--- config.mk ---
export PLATFORM = ihp-sg13g2
export DESIGN_NAME = mult_share_ctrl
export DESIGN_NICKNAME = d
export VERILOG_FILES = /design/src/rtl/mult_share_ctrl_pkg.sv /design/src/rtl/booth_multiplier.sv /design/src/rtl/mult_share_ctrl_rr_arbiter.sv /design/src/rtl/mult_share_ctrl.sv
export SDC_FILE = /design/constraint.sdc
export NUM_CORES = 1
export LEC_CHECK = 0
export ABC_CLOCK_PERIOD_IN_PS = 6800
export BUFFER_PORTS_ARGS = -buffer_cell sg13g2_buf_2
export CAP_MARGIN = 20
export CORE_MARGIN = 17
export CORE_UTILIZATION = 33
export DETAILED_ROUTE_END_ITERATION = 16
export GPL_ROUTABILITY_DRIVEN = 0
export HOLD_SLACK_MARGIN = 0.15
export PLACE_DENSITY = 0.55
export SLEW_MARGIN = 10
export SYNTH_ARGS = -nofsm -noshare
export SYNTH_HDL_FRONTEND = slang
export SYNTH_SLANG_ARGS = --single-unit
--- constraint.sdc ---
create_clock -name clk -period 6.8 [get_ports clk]
set_input_delay 1.02 -clock clk [delete_from_list [all_inputs] [get_ports clk]]
set_output_delay 1.02 -clock clk [all_outputs]
set_load 0.01 [all_outputs]
--- src/rtl/mult_share_ctrl_pkg.sv ---
// Shared widths and FSM encoding for the time-shared multiplier controller.
package mult_share_ctrl_pkg;
    localparam int DATA_W = 16;
    localparam int PROD_W = 32;

    typedef enum logic [1:0] {
        IDLE = 2'd0,
        CALC = 2'd1,
        DONE = 2'd2
    } state_t;
endpackage

--- src/rtl/booth_multiplier.sv ---
// Combinational 16x16 signed radix-4 Booth multiplier producing a full 32-bit product.
module booth_multiplier
    import mult_share_ctrl_pkg::*;
(
    input  logic signed [DATA_W-1:0] A,
    input  logic signed [DATA_W-1:0] B,
    output logic signed [PROD_W-1:0] P
);
    localparam int NUM_PP = DATA_W / 2;

    logic [DATA_W:0]   b_ext;
    logic [PROD_W-1:0] a_ext;
    logic [PROD_W-1:0] pp [NUM_PP];
    logic [PROD_W-1:0] sum;

    assign b_ext = {B, 1'b0};
    assign a_ext = {{(PROD_W-DATA_W){A[DATA_W-1]}}, A};

    genvar gi;
    generate
        for (gi = 0; gi < NUM_PP; gi++) begin : g_pp
            logic [PROD_W-1:0] mag;
            // Overlapping 3-bit windows of B select a digit in {-2,-1,0,+1,+2}.
            always_comb begin
                unique case (b_ext[2*gi+2 -: 3])
                    3'b001, 3'b010: mag = a_ext;
                    3'b011:         mag = a_ext << 1;
                    3'b100:         mag = -(a_ext << 1);
                    3'b101, 3'b110: mag = -a_ext;
                    default:        mag = '0;
                endcase
            end
            assign pp[gi] = mag << (2 * gi);
        end
    endgenerate

    always_comb begin
        sum = '0;
        for (int i = 0; i < NUM_PP; i++) begin
            sum = sum + pp[i];
        end
    end

    assign P = sum;
endmodule

--- src/rtl/mult_share_ctrl_rr_arbiter.sv ---
// Combinational round-robin arbiter: first set request at or after ptr, wrapping.
module rr_arbiter #(
    parameter int NUM_REQ = 4,
    parameter int ID_W    = $clog2(NUM_REQ)
) (
    input  logic [NUM_REQ-1:0] req,
    input  logic [ID_W-1:0]    ptr,
    output logic [NUM_REQ-1:0] grant,
    output logic [ID_W-1:0]    grant_idx
);
    logic [ID_W-1:0] cand [NUM_REQ];
    logic            found;

    genvar gi;
    generate
        for (gi = 0; gi < NUM_REQ; gi++) begin : g_cand
            logic [ID_W:0] sum;
            assign sum = {1'b0, ptr} + (ID_W+1)'(gi);
            assign cand[gi] = (sum >= (ID_W+1)'(NUM_REQ))
                            ? ID_W'(sum - (ID_W+1)'(NUM_REQ))
                            : sum[ID_W-1:0];
        end
    endgenerate

    always_comb begin
        found     = 1'b0;
        grant_idx = '0;
        grant     = '0;
        for (int k = 0; k < NUM_REQ; k++) begin
            if (!found && req[cand[k]]) begin
                found     = 1'b1;
                grant_idx = cand[k];
            end
        end
        if (found) begin
            grant[grant_idx] = 1'b1;
        end
    end
endmodule

--- src/rtl/mult_share_ctrl.sv ---
// Time-shares one Booth multiplier among NUM_REQ requesters with round-robin
// grants and a back-pressured, requester-tagged result channel.
module mult_share_ctrl
    import mult_share_ctrl_pkg::*;
#(
    parameter int NUM_REQ = 4,
    parameter int ID_W    = 2
) (
    input  logic                      clk,
    input  logic                      rst,
    input  logic [NUM_REQ-1:0]        req_valid,
    input  logic [DATA_W*NUM_REQ-1:0] req_a,
    input  logic [DATA_W*NUM_REQ-1:0] req_b,
    output logic [NUM_REQ-1:0]        req_ready,
    output logic                      res_valid,
    input  logic                      res_ready,
    output logic [ID_W-1:0]           res_id,
    output logic [PROD_W-1:0]         res_p,
    output logic                      busy
);
    state_t                    state_reg, state_next;
    logic [ID_W-1:0]           rr_ptr_reg;
    logic [NUM_REQ-1:0]        grant;
    logic [ID_W-1:0]           grant_idx;
    logic signed [DATA_W-1:0]  a_q, b_q;
    logic [ID_W-1:0]           id_q;
    logic signed [PROD_W-1:0]  prod;
    logic                      accept;
    logic [DATA_W-1:0]         a_arr [NUM_REQ];
    logic [DATA_W-1:0]         b_arr [NUM_REQ];

    genvar gi;
    generate
        for (gi = 0; gi < NUM_REQ; gi++) begin : g_unpack
            assign a_arr[gi] = req_a[DATA_W*gi +: DATA_W];
            assign b_arr[gi] = req_b[DATA_W*gi +: DATA_W];
        end
    endgenerate

    rr_arbiter #(
        .NUM_REQ (NUM_REQ),
        .ID_W    (ID_W)
    ) u_arb (
        .req       (req_valid),
        .ptr       (rr_ptr_reg),
        .grant     (grant),
        .grant_idx (grant_idx)
    );

    booth_multiplier u_mul (
        .A (a_q),
        .B (b_q),
        .P (prod)
    );

    // Grants are only offered while idle and never while reset is held.
    assign req_ready = (state_reg == IDLE && !rst) ? grant : '0;
    assign accept    = |(req_valid & req_ready);
    assign busy      = (state_reg != IDLE);

    always_comb begin
        state_next = state_reg;
        unique case (state_reg)
            IDLE:    if (accept) state_next = CALC;
            CALC:    state_next = DONE;
            DONE:    if (res_valid && res_ready) state_next = IDLE;
            default: state_next = IDLE;
        endcase
    end

    always_ff @(posedge clk or posedge rst) begin
        if (rst) begin
            state_reg  <= IDLE;
            rr_ptr_reg <= '0;
            a_q        <= '0;
            b_q        <= '0;
            id_q       <= '0;
            res_valid  <= 1'b0;
            res_p      <= '0;
            res_id     <= '0;
        end else begin
            state_reg <= state_next;
            if (accept) begin
                a_q        <= a_arr[grant_idx];
                b_q        <= b_arr[grant_idx];
                id_q       <= grant_idx;
                rr_ptr_reg <= (grant_idx == ID_W'(NUM_REQ-1)) ? '0 : grant_idx + 1'b1;
            end
            if (state_reg == CALC) begin
                res_valid <= 1'b1;
                res_p     <= prod;
                res_id    <= id_q;
            end else if (state_reg == DONE && res_ready) begin
                res_valid <= 1'b0;
            end
        end
    end
endmodule

==> results of run 1 <==
==> critical path, delay by kind of cell, from the launching register on <==
family,cells,cell delay (ns)
AOI/OAI and AO/OA,15,2.03
xor gates and xnor gates,3,0.41
buffers and inverters,5,0.96
DFF,1,0.20
and+or+nand+nor,8,1.88
==> final cells by class <==
cell class	count	area (sq um)
timing repair buffer	504	3974
sequential	73	3576
clock buffer	17	771.1
clock inverter	7	38.10
fill	6973	66880
multi-input combinational	2508	26520
inverter	66	359.3
==> metrics by stage <==
stage / hold WS (ns) / setup WS, ns / area [sq um] / std cells / utilization [%]
floorplan: 0.2818 / 2.482 / 34200 / 3060 / -
global placement: 0.2710 / 1.199 / 34430 / 3151 / 33.71
detailed placement: 0.2767 / 1.243 / 34430 / 3151 / 33.71
CTS: 0.2836 / 1.233 / 35240 / 3175 / 34.51
global route: 0.2959 / 0.7207 / 35240 / 3175 / 34.51
finish: 0.2781 / 1.163 / 35240 / 3175 / 34.51
==> layer usage <==
metal | up-vias | global-route usage [%]
Metal1 | 11034 | -
Metal3 | 943 | 18.13
Metal2 | 10658 | 22.28
Metal5 | - | 0
Metal4 | 19 | 0.2694
==> Yosys cell counts (all sizes together) (19+ instances only) <==
cell    count
a21o       91
or3        28
and2       71
xnor2     209
nand4      50
and4       30
a21oi     297
nand2b     68
dfrbpq     73
buf       413
nor4       43
or2        37
a22oi      92
nor2b      66
or4        19
nand2     364
and3       22
inv        66
mux4       36
xor2       65
mux2       40
nor2      224
a221oi    113
nor3       93
o21ai     333
nand3     108
==> logic make-up (layout without fill, tap and decap cells) <==
family,count (synthesis),in the layout,synth area share [%]
and+or+nand+nor,1232,1232,31.84
xor gates and xnor gates,274,274,11.63
muxes,76,76,6.134
DFF,73,73,10.46
AOI/OAI and AO/OA,926,926,27.93
buffers and inverters,479,594,12.00
==> final timing paths <==
path	start	end	slack, ns	cells past startpoint
max	a_q[0]	res_p[31]	1.16	31
min	res_p[18]	res_p[18]	0.28	2
max reg2reg	a_q[0]	res_p[31]	1.16	31
min reg2reg	res_p[18]	res_p[18]	0.28	2
max in group asynchronous	rst	res_p[12]	4.64	5
min in group asynchronous	rst	a_q[12]	1.21	2
==> out/qor.yml, run 1 <==
status: "finished, violations left"
violations: "fanout limit"
drive_above_1_share_pct: 6.898
post_cts_resized: 0
path_common_cell: "o21ai_1"
dp_hpwl_um: 83590
cts_buffers: 17
metal2_length_um: 43650
initial_core_util_pct: 33.49
cts_tree: "built"
antennaDiodeCount: 0
start_kind: "flop"
fin_skew_ns: 0.01118
worst_ep_required_time_ns: 6.92
postCtsSetupBuffers: 0
metal3WireLength_um: 49780
maxSlewViolCount: 0
overflow: 0
synth_nets: 3195
worstPathArrival_ns: 5.76
cpPeakStageDelay_ns: 0.46
drtIter0Drc: 1825
setup_viol: 0
vias: 22654
fmax_mhz: 177.4
synth.largest_area_cell: "dfrbpq_1"
path_max_fanout: 8
top_layer_used: "Metal5"
viasPerCell: 7.135
relSlewSlack_pct: 73.90
root_buffer: "buf_16"
ant_nets: 0
grt_pass1_vias: 21429
synth-seq-area-share_pct: 10.46
ys_warn_count: 1
final_common_cell: "nand2_1"
grt_pass1_wl_um: 149500
synth_area_leaders: "dfrbpq_1 (10%), xnor2_1 (8.9%), o21ai_1 (8.8%)"
numPortBuffers: 174
wl_per_cell_um: 31.50
syn_to_final_growth_pct: 3.035
fin_nets: 3305
drt_pass1_iterations: 5
antenna_found_initial: 0
largest-register: "res_p"
cp-end-kind: "flop"
top_regs: "res_p: 32 flops, a_q: 16 flops, b_q: 16 flops"
syn_area_sq_um: 34200
cts.path.max_buffers: 2
synth_ff_type: "dfrbpq_1"
rsz0062_at_grt: "false"
hold_buffers: 0
cts_max_level: 4
largest_register_ff_count: 32
cts.sinks: 73
core_sq_um: 102100
drc_errors: 0
fp.dieW_um: 355.9
hold_path_class: "reg -> reg"
finalSetupTns_ns: 0
critPathSlowestCell: "nand4_1"
clock_latency_ns: 0.24
io_pins: 175
dieArea_sq_um: 126700
track_usage_pct: 10.08
taps: 0
path_clk_slew_ns: 0.03
min_period_ns: 5.637
finalHoldViolCount: 0
synth_top_area_share_pct: 10.46
synthCells: 3060
maxCapViolCount: 0
ys_types: 38
syn_area_per_cell_sq_um: 11.18
worst_pin_slew_ns: 0.6543
period_share_pct: 82.89
final_cell_mix: "nand2_1 (361), o21ai_1 (333), buf_1 (330)"
drv_fanout: 1
wl_metal4_um: 6492
yosys_register_bits: 73
die_y_um: 355.9
rows: 84
wirelength_um: 100000
grt_max_degree: 17
path_class: "reg -> reg"
Power of run 1 is not shown: default switching activity piles up to over one toggle a cycle in this logic, so the estimate is an artifact.
==> run 2: changes to the inputs <==
Settings changed: ABC_CLOCK_PERIOD_IN_PS 6800 to 5600.
Clock period 6.8 ns to 5.6 ns, I/O delays scaled along.
==> run 2 against run 1 <==
  * The flow still finishes with violations (fanout limit)
  * Fmax increased by 9.5%
  * Utilization increased by 0.41 points
  * First-iteration DRC count decreased by 2.8%
  * Cell area increased by 1.2%
  * Worst hold slack about the same
  * Critical path depth decreased by 3
  * Flip-flop and latch count unchanged
  * Clock skew increased by 0.00061 ns
  * Die area unchanged
  * Wire length decreased by 0.62%
  * Final cell count increased by 1.5%
  * Critical endpoint unchanged
  * Largest cell class unchanged
  * Highest routed layer unchanged
==> out/qor.yml, run 2 (same netlist as run 1, synthesis figures left out) <==
vias: 22622  # was 22,654
r2r_end: "res_p[31]"  # unchanged
finalHoldViolCount: 0  # unchanged
path_clk_slew_ns: 0.03  # about the same
metal2_length_um: 43210  # was 43,650 um
fmax_mhz: 194.3  # was 177.4 MHz
final_common_cell: "buf_1"  # was nand2_1
cpPeakStageDelay_ns: 0.56  # was 0.46 ns
violations: "fanout limit"  # unchanged
reg2reg_setup_slack_ns: 0.45  # was 1.16 ns
syn_to_final_growth_pct: 4.255  # was 3.035%
worst_pin_slew_ns: 0.6765  # was 0.6543 ns
antenna_found_initial: 0  # unchanged
core_sq_um: 102100  # unchanged
cts_buffers: 17  # unchanged
top_regs: "res_p: 32 flops, a_q: 16 flops, b_q: 16 flops"  # unchanged
taps: 0  # unchanged
wl_per_cell_um: 30.85  # was 31.50 um
min_period_ns: 5.147  # was 5.637 ns
relSlewSlack_pct: 73.02  # was 73.90%
crit_end: "res_p[31]"  # unchanged
worstPathArrival_ns: 5.26  # was 5.76 ns
fp.dieW_um: 355.9  # unchanged
maxCapViolCount: 0  # unchanged
status: "finished, violations left"  # unchanged
numPortBuffers: 174  # unchanged
cts.sinks: 73  # unchanged
drt_pass1_iterations: 5  # unchanged
hold_buffers: 0  # unchanged
clock_latency_ns: 0.25  # was 0.24 ns
path_buf_inv: 2  # was 5
largest-register: "res_p"  # unchanged
io_pins: 175  # unchanged
dp_hpwl_um: 82910  # was 83,590 um
metal3WireLength_um: 49700  # was 49,780 um
worstRegToRegCells: 28  # was 31
largest_register_ff_count: 32  # unchanged
grt_pass1_vias: 21850  # was 21,429
path_class: "reg -> reg"  # unchanged
start_kind: "flop"  # unchanged
setup_viol: 0  # unchanged
path_max_fanout: 8  # unchanged
fillers: 7025  # was 6,973
hold_path_class: "reg -> reg"  # unchanged
critPathSlowestCell: "a221oi_1"  # was nand4_1
drive_above_1_share_pct: 7.325  # was 6.898%
wl_metal4_um: 6245  # was 6492 um
drc_errors: 0  # unchanged
overflow: 0  # unchanged
setup.worst_path.start: "a_q[1]"  # was a_q[0]
timing.rr.start: "a_q[1]"  # was a_q[0]
cts_max_level: 4  # unchanged
worst_ep_required_time_ns: 5.72  # was 6.92 ns
final_cell_mix: "buf_1 (364), nand2_1 (361), o21ai_1 (333)"  # was nand2_1 (361), o21ai_1 (333), buf_1 (330)
fin_nets: 3352  # was 3,305
cp_top_family: "compound AO/OA/AOI/OAI gates"  # unchanged
grt_pass1_wl_um: 149600  # was 149,500 um
maxSlewViolCount: 0  # unchanged
initial_core_util_pct: 33.49  # unchanged
cp.depth: 28  # was 31
cts.path.max_buffers: 2  # unchanged
antennaDiodeCount: 0  # unchanged
wirelength_um: 99390  # was 100,000 um
drtIter0Drc: 1774  # was 1,825
ant_nets: 0  # unchanged
track_usage_pct: 10.04  # was 10.08%
fin_skew_ns: 0.01179  # was 0.01118 ns
rows: 84  # unchanged
period_share_pct: 91.90  # was 82.89%
fin_ws_ns: 0.4534  # was 1.163 ns
dp_slack_ns: 0.3962  # was 1.243 ns
root_buffer: "buf_16"  # unchanged
path_common_cell: "o21ai_1"  # unchanged
dieArea_sq_um: 126700  # unchanged
viasPerCell: 7.021  # was 7.135
grt_max_degree: 17  # unchanged
cp-end-kind: "flop"  # unchanged
drv_fanout: 1  # unchanged
cts_tree: "built"  # unchanged
die_y_um: 355.9  # unchanged
[run 2: cell count changes in the layout (fill, tap and decap cells not counted), sizes merged]
cell / change
buf: +47
[run 2: final cells by class]
type	count	area, sq um	area share, %
Inverter	66	359.3	1.008
Multi-Input combinational cell	2508	26540	74.43
Clock buffer	17	771.1	2.163
Clock inverter	7	38.10	0.1069
Timing Repair Buffer	551	4373	12.26
Sequential cell	73	3576	10.03
[run 2: worst min path at each step]
stage | startpoint | to | depth (start not counted)
after floorplan | id_q[0] | res_id[0] | 2
after global placement | res_id[0] | res_id[0] | 2
after detailed placement | res_p[13] | res_p[13] | 2
after CTS | res_p[13] | res_p[13] | 2
after global routing | res_p[7] | res_p[7] | 2
final | res_p[22] | res_p[22] | 2
[run 2: timing repair]
action	CTS	global route
setup buffers	0	18
endpoints found under the setup margin	0	2
resized for setup	0	4
[run 2: routing by layer]
layer	vias up	track usage, %	share of wire [%]
Metal1	11120	-	-
Metal2	10610	22.08	43
Metal3	871	18.15	50
Metal4	21	0.2129	6.3
Metal5	-	0.03224	0.24
[run 2: metrics by stage]
step,util [%],hold WS (ns),cells,setup TNS [ns],instance area [sq um]
4_1_cts,34.73,0.2836,3204,0,35460
5_1_grt,34.91,0.2928,3222,-0.001516,35650
6_report,34.91,0.2782,3222,0,35650
3_3_place_gp,33.93,0.2727,3180,0,34650
3_5_place_dp,33.93,0.2753,3180,0,34650
2_1_floorplan,-,0.2818,3060,0,34200
[run 2: worst min-delay path: stages (launching register included)]
cell and delay [ns]:
dfrbpq_1 0.17, nand2_1 0.03, o21ai_1 0.04
Power of run 2 is left out for the same reason.
